<file path="config.mk">
export PLATFORM = asap7
export DESIGN_NAME = ex_issue_ctrl
export DESIGN_NICKNAME = d
export VERILOG_FILES = /design/src/rtl/ex_issue_pkg.sv /design/src/rtl/ex_issue_fifo.sv /design/src/rtl/ex_issue_ctrl.sv
export SDC_FILE = /design/constraint.sdc
export NUM_CORES = 1
export LEC_CHECK = 0
export ABC_AREA = 1
export BUFFER_PORTS_ARGS = -buffer_cell BUFx2_ASAP7_75t_R
export CORE_MARGIN = 1
export CORE_UTILIZATION = 43
export CORNER = TC
export CTS_CLUSTER_DIAMETER = 25
export DETAILED_ROUTE_END_ITERATION = 8
export PLACE_DENSITY_LB_ADDON = 0.05
export SLEW_MARGIN = 20
export SYNTH_ARGS = -nofsm -noshare
export SYNTH_HDL_FRONTEND = slang
export SYNTH_SLANG_ARGS = --single-unit
</file>
<file path="constraint.sdc">
# times in ps, capacitances in fF
create_clock -name clk -period 1363 [get_ports clk]
set_input_delay 136.3 -clock clk [delete_from_list [all_inputs] [get_ports clk]]
set_output_delay 136.3 -clock clk [all_outputs]
set_load 2 [all_outputs]
</file>
<file path="src/rtl/ex_issue_pkg.sv">
// Shared types and constants for the EX-stage issue driver.
// Operator encodings mirror cv32e40p_pkg so this slice builds on its own.
package ex_issue_pkg;

  localparam int ALU_OP_WIDTH    = 7;
  localparam int MUL_OP_WIDTH    = 3;
  localparam int LAT_WIDTH       = 6;
  localparam int DEFAULT_TIMEOUT = 40;

  localparam logic [ALU_OP_WIDTH-1:0] ALU_ADD  = 7'b0011000;
  localparam logic [ALU_OP_WIDTH-1:0] ALU_SUB  = 7'b0011001;
  localparam logic [ALU_OP_WIDTH-1:0] ALU_DIVU = 7'b0110000;

  localparam logic [MUL_OP_WIDTH-1:0] MUL_MAC32 = 3'b000;
  localparam logic [MUL_OP_WIDTH-1:0] MUL_I     = 3'b010;
  localparam logic [MUL_OP_WIDTH-1:0] MUL_H     = 3'b110;

  typedef enum logic [1:0] {
    ST_IDLE  = 2'd0,
    ST_ISSUE = 2'd1,
    ST_WAIT  = 2'd2
  } ex_issue_state_e;

  typedef enum logic {
    CMD_ALU  = 1'b0,
    CMD_MULT = 1'b1
  } ex_cmd_kind_e;

  typedef struct packed {
    ex_cmd_kind_e            kind;
    logic [ALU_OP_WIDTH-1:0] op;
    logic [31:0]             a;
    logic [31:0]             b;
    logic [31:0]             c;
    logic [5:0]              waddr;
    logic                    we;
  } ex_cmd_t;

  // Latency counter increment that sticks at all-ones instead of wrapping.
  function automatic logic [LAT_WIDTH-1:0] lat_inc(input logic [LAT_WIDTH-1:0] v);
    return (&v) ? v : v + 1'b1;
  endfunction

endpackage

</file>
<file path="src/rtl/ex_issue_fifo.sv">
// Synchronous command FIFO with wrap-around pointers; the extra pointer bit
// distinguishes full from empty when the index bits match.
module ex_issue_fifo
  import ex_issue_pkg::*;
#(
  parameter int DEPTH = 4
) (
  input  logic    clk,
  input  logic    rst,
  input  logic    push_i,
  input  ex_cmd_t wdata_i,
  input  logic    pop_i,
  output ex_cmd_t rdata_o,
  output logic    full_o,
  output logic    empty_o
);

  localparam int AW = $clog2(DEPTH);

  ex_cmd_t       mem_q [DEPTH];
  logic [AW:0]   wptr_q, wptr_d;
  logic [AW:0]   rptr_q, rptr_d;
  logic          do_push, do_pop;

  assign empty_o = (wptr_q == rptr_q);
  assign full_o  = (wptr_q[AW] != rptr_q[AW]) && (wptr_q[AW-1:0] == rptr_q[AW-1:0]);
  assign do_push = push_i & ~full_o;
  assign do_pop  = pop_i & ~empty_o;
  assign rdata_o = mem_q[rptr_q[AW-1:0]];

  always_comb begin
    wptr_d = wptr_q;
    rptr_d = rptr_q;
    if (do_push) wptr_d = wptr_q + 1'b1;
    if (do_pop)  rptr_d = rptr_q + 1'b1;
  end

  always_ff @(posedge clk or posedge rst) begin
    if (rst) begin
      wptr_q <= '0;
      rptr_q <= '0;
    end else begin
      wptr_q <= wptr_d;
      rptr_q <= rptr_d;
    end
  end

  // Storage needs no reset: the pointers alone define which entries are live.
  always_ff @(posedge clk) begin
    if (do_push) mem_q[wptr_q[AW-1:0]] <= wdata_i;
  end

endmodule

</file>
<file path="src/rtl/ex_issue_ctrl.sv">
// Issue-side driver for the EX stage: queues ALU/MULT commands, presents them
// through the ex_ready handshake and times the ex_valid completion.
module ex_issue_ctrl
  import ex_issue_pkg::*;
#(
  parameter int DEPTH   = 4,
  parameter int TIMEOUT = DEFAULT_TIMEOUT
) (
  input  logic        clk,
  input  logic        rst,
  input  logic        cmd_valid_i,
  output logic        cmd_ready_o,
  input  logic        cmd_kind_i,
  input  logic [6:0]  cmd_op_i,
  input  logic [31:0] cmd_a_i,
  input  logic [31:0] cmd_b_i,
  input  logic [31:0] cmd_c_i,
  input  logic [5:0]  cmd_waddr_i,
  input  logic        cmd_we_i,
  output logic        alu_en_o,
  output logic        mult_en_o,
  output logic [6:0]  alu_operator_o,
  output logic [2:0]  mult_operator_o,
  output logic [31:0] alu_operand_a_o,
  output logic [31:0] alu_operand_b_o,
  output logic [31:0] alu_operand_c_o,
  output logic [31:0] mult_operand_a_o,
  output logic [31:0] mult_operand_b_o,
  output logic [5:0]  regfile_alu_waddr_o,
  output logic        regfile_alu_we_o,
  input  logic        ex_ready_i,
  input  logic        ex_valid_i,
  output logic        rsp_valid_o,
  output logic [5:0]  rsp_latency_o,
  output logic [5:0]  rsp_waddr_o,
  output logic        timeout_o,
  output logic        busy_o
);

  ex_issue_state_e state_q, state_d;
  logic            alu_en_q, alu_en_d, mult_en_q, mult_en_d;
  logic [6:0]      alu_op_q, alu_op_d;
  logic [2:0]      mult_op_q, mult_op_d;
  logic [31:0]     alu_a_q, alu_a_d, alu_b_q, alu_b_d, alu_c_q, alu_c_d;
  logic [31:0]     mult_a_q, mult_a_d, mult_b_q, mult_b_d;
  logic [5:0]      waddr_q, waddr_d;
  logic            we_q, we_d;
  logic [LAT_WIDTH-1:0] cnt_q, cnt_d;
  logic            rsp_valid_q, rsp_valid_d;
  logic [5:0]      rsp_lat_q, rsp_lat_d, rsp_waddr_q, rsp_waddr_d;
  logic            timeout_q, timeout_d;

  ex_cmd_t fifo_wdata, head;
  logic    fifo_push, fifo_pop, fifo_full, fifo_empty, done;

  assign cmd_ready_o = ~fifo_full & ~rst;
  assign fifo_push   = cmd_valid_i & cmd_ready_o;
  assign fifo_wdata  = '{kind: ex_cmd_kind_e'(cmd_kind_i), op: cmd_op_i, a: cmd_a_i,
                         b: cmd_b_i, c: cmd_c_i, waddr: cmd_waddr_i, we: cmd_we_i};

  ex_issue_fifo #(.DEPTH(DEPTH)) u_fifo (
    .clk     (clk),
    .rst     (rst),
    .push_i  (fifo_push),
    .wdata_i (fifo_wdata),
    .pop_i   (fifo_pop),
    .rdata_o (head),
    .full_o  (fifo_full),
    .empty_o (fifo_empty)
  );

  always_comb begin
    state_d     = state_q;
    alu_en_d    = alu_en_q;
    mult_en_d   = mult_en_q;
    alu_op_d    = alu_op_q;
    mult_op_d   = mult_op_q;
    alu_a_d     = alu_a_q;
    alu_b_d     = alu_b_q;
    alu_c_d     = alu_c_q;
    mult_a_d    = mult_a_q;
    mult_b_d    = mult_b_q;
    waddr_d     = waddr_q;
    we_d        = we_q;
    cnt_d       = cnt_q;
    rsp_valid_d = 1'b0;
    rsp_lat_d   = rsp_lat_q;
    rsp_waddr_d = rsp_waddr_q;
    timeout_d   = timeout_q;
    fifo_pop    = 1'b0;
    done        = 1'b0;

    case (state_q)
      ST_IDLE: begin
        if (!fifo_empty) fifo_pop = 1'b1;
      end
      ST_ISSUE: begin
        if (ex_ready_i) begin
          if (ex_valid_i) begin
            rsp_valid_d = 1'b1;
            rsp_lat_d   = '0;
            rsp_waddr_d = waddr_q;
            done        = 1'b1;
          end else begin
            alu_en_d  = 1'b0;
            mult_en_d = 1'b0;
            cnt_d     = '0;
            state_d   = ST_WAIT;
          end
        end
      end
      ST_WAIT: begin
        if (ex_valid_i) begin
          rsp_valid_d = 1'b1;
          rsp_lat_d   = lat_inc(cnt_q);
          rsp_waddr_d = waddr_q;
          done        = 1'b1;
        end else if (cnt_q == LAT_WIDTH'(TIMEOUT - 1)) begin
          timeout_d = 1'b1;
          done      = 1'b1;
        end else begin
          cnt_d = lat_inc(cnt_q);
        end
      end
      default: state_d = ST_IDLE;
    endcase

    if (done) begin
      if (!fifo_empty) begin
        fifo_pop = 1'b1;
      end else begin
        state_d   = ST_IDLE;
        alu_en_d  = 1'b0;
        mult_en_d = 1'b0;
      end
    end

    // Popping loads the head into the EX registers; the idle unit sees zeros.
    if (fifo_pop) begin
      state_d   = ST_ISSUE;
      alu_en_d  = (head.kind == CMD_ALU);
      mult_en_d = (head.kind == CMD_MULT);
      alu_op_d  = '0;
      alu_a_d   = '0;
      alu_b_d   = '0;
      alu_c_d   = '0;
      mult_op_d = '0;
      mult_a_d  = '0;
      mult_b_d  = '0;
      if (head.kind == CMD_ALU) begin
        alu_op_d = head.op;
        alu_a_d  = head.a;
        alu_b_d  = head.b;
        alu_c_d  = head.c;
      end else begin
        mult_op_d = head.op[2:0];
        mult_a_d  = head.a;
        mult_b_d  = head.b;
      end
      waddr_d = head.waddr;
      we_d    = head.we;
    end
  end

  always_ff @(posedge clk or posedge rst) begin
    if (rst) begin
      state_q     <= ST_IDLE;
      alu_en_q    <= 1'b0;
      mult_en_q   <= 1'b0;
      alu_op_q    <= '0;
      mult_op_q   <= '0;
      alu_a_q     <= '0;
      alu_b_q     <= '0;
      alu_c_q     <= '0;
      mult_a_q    <= '0;
      mult_b_q    <= '0;
      waddr_q     <= '0;
      we_q        <= 1'b0;
      cnt_q       <= '0;
      rsp_valid_q <= 1'b0;
      rsp_lat_q   <= '0;
      rsp_waddr_q <= '0;
      timeout_q   <= 1'b0;
    end else begin
      state_q     <= state_d;
      alu_en_q    <= alu_en_d;
      mult_en_q   <= mult_en_d;
      alu_op_q    <= alu_op_d;
      mult_op_q   <= mult_op_d;
      alu_a_q     <= alu_a_d;
      alu_b_q     <= alu_b_d;
      alu_c_q     <= alu_c_d;
      mult_a_q    <= mult_a_d;
      mult_b_q    <= mult_b_d;
      waddr_q     <= waddr_d;
      we_q        <= we_d;
      cnt_q       <= cnt_d;
      rsp_valid_q <= rsp_valid_d;
      rsp_lat_q   <= rsp_lat_d;
      rsp_waddr_q <= rsp_waddr_d;
      timeout_q   <= timeout_d;
    end
  end

  assign alu_en_o            = alu_en_q;
  assign mult_en_o           = mult_en_q;
  assign alu_operator_o      = alu_op_q;
  assign mult_operator_o     = mult_op_q;
  assign alu_operand_a_o     = alu_a_q;
  assign alu_operand_b_o     = alu_b_q;
  assign alu_operand_c_o     = alu_c_q;
  assign mult_operand_a_o    = mult_a_q;
  assign mult_operand_b_o    = mult_b_q;
  assign regfile_alu_waddr_o = waddr_q;
  assign regfile_alu_we_o    = we_q;
  assign rsp_valid_o         = rsp_valid_q;
  assign rsp_latency_o       = rsp_lat_q;
  assign rsp_waddr_o         = rsp_waddr_q;
  assign timeout_o           = timeout_q;
  assign busy_o              = (state_q != ST_IDLE) | ~fifo_empty;

endmodule

</file>
# == Yosys cells after proc, flatten, opt, wreduce, memory -nomap -nowiden ==
# Memories as Yosys holds them, arrays and structs flattened.
# Cells that the tools add are included.
# W data, S select, Z words.
# word_totals
word_cells,105
reg_bits,207
mem_bits_rw,444
memories,1
# memory_table
memory,words,word_bits,read_ports,rd_clocked_by_memory_dff,write_ports,line_no,rtl
u_fifo.mem_q,4,111,1,0,1,ex_issue_fifo.sv:20,ex_cmd_t mem_q [DEPTH];
# classes
mux,50
bitwise,10
n_reduce_logical,10
n_eq_ne,12
add_sub_neg,3
# ops
op,count
$mux W32,5
$mux W6,10
$pmux W6 S2,3
$mux W1,22
$ne A2 B2 Y1 const B,6
$mux W2,5
$mux W7,1
$add A3 B1 Y3 const B,2
$add A6 B1 Y6 const B,1
$eq A6 B6 Y1 const B,1
$reduce_and A6 Y1,1
$not A1 Y1,5
$reduce_and A5 Y1,1
$and A1 B1 Y1,4
$pmux W1 S2,2
$pmux W2 S2,1
$reduce_and A4 Y1,1
$reduce_bool A2 Y1,2
$eq A3 B3 Y1,1
$mux W3,1
$reduce_and A3 Y1,1
$eq A2 B1 Y1 const B,1
$eq A2 B2 Y1,1
$eq A2 B2 Y1 const B,1
6 further kinds,6

# == Longest topological paths before layout ==
# Gate-level depths: netlist of the first run.
# logic_depth
word_depth,8
depth_mapped,10

# == Modules after synthesis ==
# From an unflattened synthesis of the first run, not the netlist that was laid out.
# hier_totals
cells_unflattened,4498
hier_area_um2,577.368
# by_module_without_submodules
module,cells_each,n_inst,area_each_um2,seq_area_each_um2
ex_issue_fifo,3207,1,396.066,131.745
ex_issue_ctrl,1291,1,181.302,76.195

# == Least setup slack after synthesis of the first run ==
# No wires, ideal clock.
# synth_timing
path_type,in2reg
from,in rst
to,mem u_fifo.mem_q[3][100] in the netlist's numbering
arrival_ps,1049.0
setup_time_ps,21.3
path_stages,7
required_time_ps,1341.7
path_slack_ps,292.8
n_path_buf,2
path_cell_list,INVx1 OAI21x1 NOR2x1 NAND2x1 BUFx3 BUFx2 OAI21x1
# synth_between
elab_chain_len,6
# synth_lines
element,line_no,rtl
from (decl),ex_issue_ctrl.sv:10,"input logic rst,"
$not A1 Y1,ex_issue_ctrl.sv:56,assign cmd_ready_o = ~fifo_full & ~rst;
$and A1 B1 Y1,ex_issue_ctrl.sv:56,
$and A1 B1 Y1,ex_issue_ctrl.sv:57,assign fifo_push = cmd_valid_i & cmd_ready_o;
$and A1 B1 Y1,ex_issue_fifo.sv:27,assign do_push = push_i & ~full_o;
$mux W1,ex_issue_fifo.sv:50,if (do_push) mem_q[wptr_q[AW-1:0]] <= wdata_i;
$mux W1 (implied by the code),ex_issue_fifo.sv:50,
to (decl),ex_issue_fifo.sv:20,
# Every way passes these cells.

# == Worst setup path in the final report of the first run ==
# layout_timing
from,reg u_fifo.rptr_q[0]
to,reg mult_b_q[7] (netlist: mult_operand_b_o[7])
# layout_between
elab_chain_len,5
# layout_lines
element,line_no,rtl
from (decl),ex_issue_fifo.sv:22,"logic [AW:0] rptr_q, rptr_d;"
from (signal assigned),ex_issue_fifo.sv:44,rptr_q <= rptr_d;
$eq A3 B3 Y1,ex_issue_fifo.sv:25,assign empty_o = (wptr_q == rptr_q);
$mux W1,ex_issue_ctrl.sv:95,if (!fifo_empty) fifo_pop = 1'b1;
$mux W1,ex_issue_ctrl.sv:93,case (state_q)
$mux W1,ex_issue_ctrl.sv:129,if (!fifo_empty) begin
$mux W1,ex_issue_ctrl.sv:128,if (done) begin
to (signal assigned),ex_issue_ctrl.sv:194,mult_b_q <= mult_b_d;
to (decl),ex_issue_ctrl.sv:45,"logic [31:0] mult_a_q, mult_a_d, mult_b_q, mult_b_d;"
# Several ways; a longest one is shown, not always the timed one.
# A chain may end at the register's enable or synchronous reset.

==> results.cfg, run 1 <==
[status]
outcome = finished, final reports clean

[worst_setup_path]
cpPeakStageDelay_ps = 117
worstPathRequired_ps = 1450
cp_slowest_cell = BUFx3
path_buf_inv = 4
crit_family = buffers and inverters
end_kind = flip-flop
arrival_ps = 842
rrSetupSlack_ps = 608
critPathLaunchType = flip-flop
cp_max_fo = 61
crit_type = reg2reg
crit_chain = INVx4 > BUFx3 > NOR2x1 > AOI22x1 > OA21x2 > INVx3 > BUFx3 > OAI21x1 > OAI21x1

[clocking]
cts_buffer_depth = 3
ctsResizeCount = 0
cts_sinks = 651
cts_hold_buf = 0
cts_setup_buffers = 0
clk_latency_ps = 100
cts_tree = done
cts_max_level = 2
clockRootBuffer = BUFx8
cts.clk_slew.worst_paths_ps = 16
cts_buffers = 39

[floorplan]
initial_core_util_pct = 43.37
die_area_mm2 = 0.001316
core_mm2 = 0.001165
ioPinCount = 311
rows = 126
chipWidth_um = 36.27
fp.dieH_um = 36.27

[routing]
wl_m2_um = 5370
wl_m4_um = 924
viasPerCell = 7.576
first_pass_iters = 4
num_vias = 33925
drt_iter0_drc = 470
dr_wl_m3_um = 6189
drc = 0
routed_wl_um = 12800
drtAntennaViolNets = 0
wire_per_inst_um = 2.858

[yosys]
synth_flop_cell = DFFHQNx1
yosys_warnings = 1
ys_seq_elements = 651
avgSynthCellArea_um2 = 0.1316
ys_seq_area_share_pct = 41.17
synth_top_area_share_pct = 25.63
async_reset_ff_share_pct = 31.80
synth.area.top_cells = DFFHQNx1, OAI21x1, DFFASRHQNx1, NAND2x1, NAND3x1
netlist_instances = 3838
post_synth_instance_area_um2 = 505.1
synth.distinct_cells = 28
yosys.area.top_type = DFFHQNx1

[run]
maxCapViolations = 0

[timing]
finalCritPeriodShare_pct = 55.38
setup_ws_ps = 608.1
period_needed_ps = 754.9
setup_viol = 0
max_freq_mhz = 1325
rsz0062_at_grt = no
max_slew_margin_pct = 19.39
worst_slew_pin_slew_ps = 258.0
final.setup.tns_ps = 0
maxSlewViolCount = 0
timing.final.hold_violations = 0
skew_ps = 10.68

[placement]
io_buffers = 310
pre_cts_slack_ps = 618.2
finalWeightedCongestion = 0.5402
hpwlAfterDp_um = 7311

[power_and_ir_drop]
power_density_mw_per_mm2 = 6133
p_leak_nw = 393.8
ir_drop_v = 0.002840

[layout]
layout-drive-gt1-share_pct = 11.36
syn2layout_area_growth_pct = 8.382
diodes = 0
final_common_cell = OAI21x1
layout_common_cells = OAI21x1, INVx1, NAND2x1, DFFHQNx1, BUFx2
nets = 4248

[global_routing]
grt_pass1_vias = 30520
track_usage_pct = 11.54
gr-total-overflow = 0
grt_max_degree = 114
grt_pass1_wl_um = 18820

[min_path]
hp-class = reg2reg
## state kept, by name, indices dropped and copies added, names as in the netlist, 6 cells and up
| name | cells |
|---|---|
| cnt_q | 6 |
| alu_operand_c_o | 32 |
| alu_operator_o | 7 |
| regfile_alu_waddr_o | 6 |
| rsp_waddr_o | 6 |
| mult_operand_a_o | 32 |
| u_fifo.mem_q | 444 |
| alu_operand_b_o | 32 |
| alu_operand_a_o | 32 |
| rsp_latency_o | 6 |
| mult_operand_b_o | 32 |
## layer usage
layer	global-route usage [%]	vias to the layer above	part of all wire, %
M2	28.46	19518	42
M3	23.42	1426	48
M1	-	12732	-
M6	0	0	0
M5	1.944	0	2.4
M7	0	-	0
M4	2.409	249	7.2
## power breakdown
| part | leakage [nW] | internal (mW) | total (mW) | switching, mW |
|---|---|---|---|---|
| registers | 134 | 0.964 | 1.07 | 0.103 |
| clock network | 26.3 | 0.251 | 0.467 | 0.216 |
| logic | 233 | 0.584 | 1.82 | 1.24 |
## per-stage QoR
| stage | cells | utilization, % | hold WS (ps) | power, mW | instance area (µm²) |
|---|---|---|---|---|---|
| after floorplan | 4044 | - | 59.59 | 2.638 | 514.1 |
| after global placement | 4400 | 45.29 | 60.30 | 2.892 | 527.5 |
| after detailed placement | 4400 | 45.29 | 60.85 | 2.898 | 527.5 |
| after CTS | 4471 | 46.77 | 53.68 | 3.357 | 544.7 |
| after global routing | 4478 | 47.00 | 54.69 | 3.494 | 547.5 |
| final | 4478 | 47.00 | 60.64 | 3.358 | 547.5 |
## synthesized netlist by cell type (49+ instances only)
master / instances
AO21x1: 243
OR3x1: 111
AO22x1: 110
NAND2x1: 463
INVx1: 659
AOI21x1: 115
DFFHQNx1: 444
DFFASRHQNx1: 207
OAI21x1: 857
NOR2x1: 49
BUFx2: 248
NAND3x1: 223
## cells by family after synthesis
kind of cell	Yosys count	synth area share, %
AND/OR/NAND/NOR	874	18.43
XOR/XNOR	10	0.3175
other	1	0.008660
buffers and inverters	972	10.46
AO/OA/AOI/OAI	1330	29.62
flip-flops	651	41.17
## worst min-delay path, stage by stage (launching register included)
cell      delay [ps]
DFFHQNx1          48
INVx1             11
OAI21x1            8
NAND2x1            8
## area by class of cell
| class | instances | area, µm² |
|---|---|---|
| Inverter | 661 | 29.26 |
| Clock buffer | 55 | 15.85 |
| Multi-Input combinational cell | 2214 | 244.3 |
| Fill cell | 6212 | 617.3 |
| Tap cell | 316 | 9.215 |
| Sequential cell | 651 | 207.9 |
| Timing Repair Buffer | 358 | 30.53 |
| Clock inverter | 16 | 1.298 |
| Tie cell | 207 | 9.054 |
## worst paths after layout
kind / start / cells after the start / to
worst min-delay path: u_fifo.mem_q[2][77] / 3 / u_fifo.mem_q[2][77]
worst max register to register: u_fifo.rptr_q[0] / 9 / mult_operand_b_o[7]
max in group asynchronous: rst / 4 / rsp_latency_o[3]
worst min register to register: u_fifo.mem_q[2][77] / 3 / u_fifo.mem_q[2][77]
min in group asynchronous: rst / 2 / alu_operand_c_o[2]
worst max-delay path: u_fifo.rptr_q[0] / 9 / mult_operand_b_o[7]
Note: power is estimated with default switching activity, not from simulation.
==> run 2: changes to the inputs <==
- ABC_AREA: 1 -> 0
- clock period: 1363 -> 780 ps (I/O delays scaled with it)
==> run 2 against run 1 <==
The flow now finishes with violations (max-slew violations). Via count is 13% lower. Die area shrank 12%. Global-route usage down 0.95 points. Combinational power grew 64%. Non-clock buffer count rose by 59. Final area shrank 12%. Clock skew is 0.37 ps lower. First-iteration DRC count is 36% higher. Hold slack lost 55 ps. Setup slack worse by 450 ps. Utilization grew 0.27 points. Sequential share of layout area increased by 5.2 points. Largest power group unchanged. Highest routed layer is now M7.
==> results.cfg, run 2 <==
[yosys]
synth.distinct_cells = 33
yosys.area.top_type = DFFHQNx1
avgSynthCellArea_um2 = 0.1358
ys_seq_area_share_pct = 47.22
synth_common_cells = AO21x1, DFFHQNx1, INVx1
netlist_instances = 3242
ys_seq_elements = 651
yosys_warnings = 1
synth.most_common_cell = AO21x1
post_synth_instance_area_um2 = 440.3
synth_top_area_share_pct = 29.40
synth_flop_cell = DFFHQNx1
async_reset_ff_share_pct = 31.80
synth.area.top_cells = DFFHQNx1, DFFASRHQNx1, AO21x1, NOR2x1, OA21x2

[power_and_ir_drop]
power_density_mw_per_mm2 = 12190
ir_drop_v = 0.004989
power.total_mw = 5.868
p_leak_nw = 358.2

[global_routing]
use_m3_pct = 22.22
grt_max_degree = 163
grt_pass1_vias = 27863
track_usage_pct = 10.59
grt_pass1_wl_um = 15630
globalRoutem4Util_pct = 2.771
gr-total-overflow = 0
grtUsagem2_pct = 24.51
grt-busiest-layer = M2

[timing]
rsz0062_at_grt = no
setup_viol = 0
max_freq_mhz = 1596
final.setup.tns_ps = 0
finalCritPeriodShare_pct = 80.33
maxSlewViolCount = 65
max_slew_margin_pct = -12.11
skew_ps = 10.31
whs_ps = 5.580
timing.final.hold_violations = 0
period_needed_ps = 626.6
worst_slew_pin_slew_ps = 358.7

[worst_setup_path]
rrSetupSlack_ps = 153
crit_type = reg2reg
critPathLaunchType = flip-flop
end_kind = flip-flop
arrival_ps = 706
cp_max_fo = 147
rr_worst_depth = 7
timing.rr.end = alu_operand_c_o[19]
r2r_start = u_fifo.rptr_q[1]
worstPathRequired_ps = 859

[placement]
io_buffers = 310
dp.cells = 3821
finalWeightedCongestion = 0.5428
hpwlAfterDp_um = 6024

[layout]
diodes = 0
layoutNonFillerInstCount = 3963
syn2layout_area_growth_pct = 9.337
nets = 3753
largest_register_ffs = 444
fillers = 5281
final_core_util_pct = 47.27
layout-drive-gt1-share_pct = 29.29
final_common_cell = AO21x1
layout_common_cells = AO21x1, DFFHQNx1, BUFx2, INVx1, NOR2x1

[routing]
viasPerCell = 7.480
num_vias = 29645
drc = 0
wire_per_inst_um = 2.610
first_pass_iters = 4
drt_iter0_drc = 639
drtAntennaViolNets = 0
routed_wl_um = 10340

[min_path]
hp-class = in2reg
worstHoldStart = cmd_op_i[6]
whs_path_depth = 2
hold_end = u_fifo.mem_q[1][109]

[clocking]
clockRootBuffer = BUFx8
cts_buffer_depth = 3
cts_sinks = 651
cts_buffers = 38
cts_max_level = 2
clk_latency_ps = 99
cts.clk_slew.worst_paths_ps = 18
cts_tree = done

[floorplan]
chipWidth_um = 34
ioPinCount = 311
rows = 118
die_area_mm2 = 0.001156
fp.dieH_um = 34
core_mm2 = 0.001019
initial_core_util_pct = 43.23

[run]
maxCapViolations = 0

[status]
violations = max-slew violations
outcome = complete, but fails checks
-- run 2: cell types whose count changed after synthesis, moves of 75 or more --
cell and change:
AND2x2 +75, AO21x1 +379, AO22x1 -109, INVx1 -296
NAND2x1 -297, NAND3x1 -222, NOR2x1 +291, OA211x2 +154
OA21x2 +265, OAI21x1 -784, OR3x1 -104
-- run 2: what timing repair did --
action	CTS	global route
resized for setup	0	0
endpoints found under the hold margin	173	19
setup buffers	0	0
hold buffers	58	11
-- run 2: final cells by class --
type | instances | area, µm² | area share [%]
inverters | 363 | 16.01 | 3.325
well taps | 296 | 8.631 | 1.793
flip-flops and latches | 651 | 207.9 | 43.19
repair buffers | 417 | 33.11 | 6.877
clock inverters | 8 | 0.5832 | 0.1211
clock buffers | 62 | 14.65 | 3.044
tie cells | 207 | 9.054 | 1.881
multi-input cells | 1959 | 191.5 | 39.77
-- run 2: metal layers --
layer / wire length [µm] / up-vias
M7: 3 / -
M6: 0 / 2
M5: 290 / 2
M4: 804 / 251
M3: 5065 / 1339
M2: 4180 / 16804
M1: - / 11247
-- run 2: how the worst max path moves through the flow --
stage / endpoint / cells after the start / start
floorplan: u_fifo.mem_q[0][100] / 7 / rst
global placement: alu_operand_c_o[13] / 7 / u_fifo.rptr_q[1]
detailed placement: alu_operand_c_o[21] / 7 / u_fifo.rptr_q[1]
CTS: alu_operator_o[5] / 7 / u_fifo.rptr_q[1]
global route: alu_operand_c_o[1] / 7 / u_fifo.rptr_q[1]
finish: alu_operand_c_o[19] / 7 / u_fifo.rptr_q[1]
-- run 2: where the power goes --
| group | switching, mW | internal, mW |
|---|---|---|
| Clock | 0.352 | 0.387 |
| Combinational | 1.54 | 1.44 |
| Sequential | 0.308 | 1.84 |
| Total | 2.20 | 3.66 |
-- run 2: critical path: stages, from the launching register on --
cell and delay [ps]:
DFFASRHQNx1 73, BUFx10 48, INVx3 131, AO211x2 56, AND2x2 76, BUFx6f 57
OA21x2 36, AO21x1 19
-- run 2: cells by family after synthesis --
group / synth area share (%)
AOI/OAI and AO/OA: 29.46
xor gates and xnor gates: 0.3344
buffers and inverters: 9.284
DFF: 47.22
other: 0.009933
and+or+nand+nor: 13.68
-- run 2: metrics by stage --
step           worst slack (ps)  area (µm²)
6_report                  153.4       481.4
4_1_cts                   205.3       479.6
5_1_grt                   148.9       481.4
2_1_floorplan             165.6       449.4
3_3_place_gp              201.8       460.1
3_5_place_dp              201.6       460.1
==> run 3: changes to the inputs <==
- ABC_AREA: 0 -> 1
- clock period: 780 -> 601 ps (I/O delays scaled with it)
==> run 3 against run 2 <==
The run still ends with max-slew violations unresolved. Final area up 16%. Global-route usage grew 0.83 points. Sequential cell count is the same.
==> results.cfg, run 3 (synthesis results as in run 1) <==
[run]
maxCapViolations = 0

[global_routing]
grt_pass1_wl_um = 18780
grt_pass1_vias = 31437
gr-total-overflow = 0
track_usage_pct = 11.42
grt_max_degree = 113

[layout]
final_common_cell = OAI21x1
diodes = 0
syn2layout_area_growth_pct = 10.98
layout_common_cells = OAI21x1, INVx1, BUFx2, NAND2x1, DFFHQNx1
fillers = 6208
nets = 4429
layout-drive-gt1-share_pct = 15.04
largest_register_ffs = 444

[floorplan]
ioPinCount = 311
die_area_mm2 = 0.001316
initial_core_util_pct = 43.37
chipWidth_um = 36.27
fp.dieH_um = 36.27
rows = 126
core_mm2 = 0.001165

[worst_setup_path]
arrival_ps = 575
worstPathRequired_ps = 686
cp_max_fo = 106
crit_type = reg2reg
critPathLaunchType = flip-flop
end_kind = flip-flop

[timing]
skew_ps = 11.83
finalCritPeriodShare_pct = 81.66
setup_viol = 0
rsz0062_at_grt = no
maxSlewViolCount = 71
worst_slew_pin_slew_ps = 439.8
max_freq_mhz = 2038
max_slew_margin_pct = -37.45
period_needed_ps = 490.8
whs_ps = 7.966
timing.final.hold_violations = 0
final.setup.tns_ps = 0

[routing]
drtAntennaViolNets = 0
wire_per_inst_um = 2.715
routed_wl_um = 12650
first_pass_iters = 4
drc = 0
viasPerCell = 7.419
num_vias = 34563
drt_iter0_drc = 449

[clocking]
cts_buffers = 39
cts_tree = done
cts_buffer_depth = 3
clk_latency_ps = 101
ctsResizeCount = 0
cts_sinks = 651
clockRootBuffer = BUFx8
cts_hold_buf = 160
cts.clk_slew.worst_paths_ps = 18
cts_setup_buffers = 0
cts_max_level = 2

[power_and_ir_drop]
power_density_mw_per_mm2 = 13540
ir_drop_v = 0.009788
seqPwrFrac_pct = 31.9
power_frac_comb_pct = 54.8
clockPowerShare_pct = 13.3
p_leak_nw = 406.9
power.total_mw = 7.589
intPower_mw = 4.068
netSwitchingFraction_pct = 46.39
switchingPower_mw = 3.521

[min_path]
hp-class = in2reg

[placement]
io_buffers = 310
finalWeightedCongestion = 0.5371
hpwlAfterDp_um = 7253

[status]
violations = max-slew violations
outcome = complete, but fails checks
==> run 3: cell types whose count changed in the layout (fill, tap and decap cells not counted), sizes merged, moves of 109 or more <==
cell and change:
OA21 -265, INV +300, BUF +121, OA211 -154
NAND2 +297, NOR2 -290, AO21 -379, AO22 +109
OAI21 +784, NAND3 +222
==> run 3: power by group through the flow <==
stage               Combinational [mW]  Sequential [mW]  Clock [mW]
floorplan                         3.54             2.44           0
global placement                  4.13             2.46           0
detailed placement                4.14             2.46           0
CTS                               4.17             2.42        1.02
global route                      4.39             2.44        1.06
finish                            4.16             2.42        1.01
==> run 3: worst paths after layout <==
check                                    start             endpoint  slack (ps)  cells after the start
setup / recovery              u_fifo.wptr_q[0]  u_fifo.mem_q[2][80]         110                      7
hold / removal                     cmd_a_i[12]  u_fifo.mem_q[3][83]           8                      4
setup reg to reg              u_fifo.wptr_q[0]  u_fifo.mem_q[2][80]         110                      7
hold reg to reg            u_fifo.mem_q[2][20]  u_fifo.mem_q[2][20]          60                      3
max in group asynchronous                  rst  alu_operand_a_o[19]         400                      6
min in group asynchronous                  rst   alu_operand_c_o[2]          16                      4
==> run 3: cell type report <==
cell class / count / area, µm² / share of cell area (%)
multi-input combinational: 2214 / 244.3 / 43.58
clock buffer: 61 / 15.32 / 2.733
tap: 316 / 9.215 / 1.644
inverter: 661 / 29.29 / 5.225
sequential: 651 / 207.9 / 37.09
timing repair buffer: 539 / 44.69 / 7.972
tie: 207 / 9.054 / 1.615
clock inverter: 10 / 0.7727 / 0.1378
==> run 3: critical path, stage by stage, from the launching register on <==
cell and delay [ps]:
DFFASRHQNx1 92, XNOR2x2 41, NAND2x1 13, OAI21x1 22
NOR3x1 38, BUFx24 46, NAND3x1 70, NAND2x1 15
==> run 3: metrics by stage <==
stage	std cells	area, µm²	setup slack [ps]	util (%)
final	4659	560.6	110.2	48.13
after global placement	4421	530.9	148.0	45.58
after floorplan	4044	514.1	97.52	-
after global routing	4659	560.6	88.27	48.13
after detailed placement	4421	530.9	144.3	45.58
after CTS	4652	558.6	98.72	47.96
==> run 3: metal layers <==
layer  part of all wire, %  vias to the layer above  track usage (%)  wire length [µm]
M7                       0                        -                0                 0
M6                       0                        0                0                 0
M5                     2.2                        0            1.644               279
M4                     7.2                      230            2.412               911
M3                      48                     1452            23.27              6090
M2                      42                    19787            28.24              5364
M1                       -                    13094                -                 -
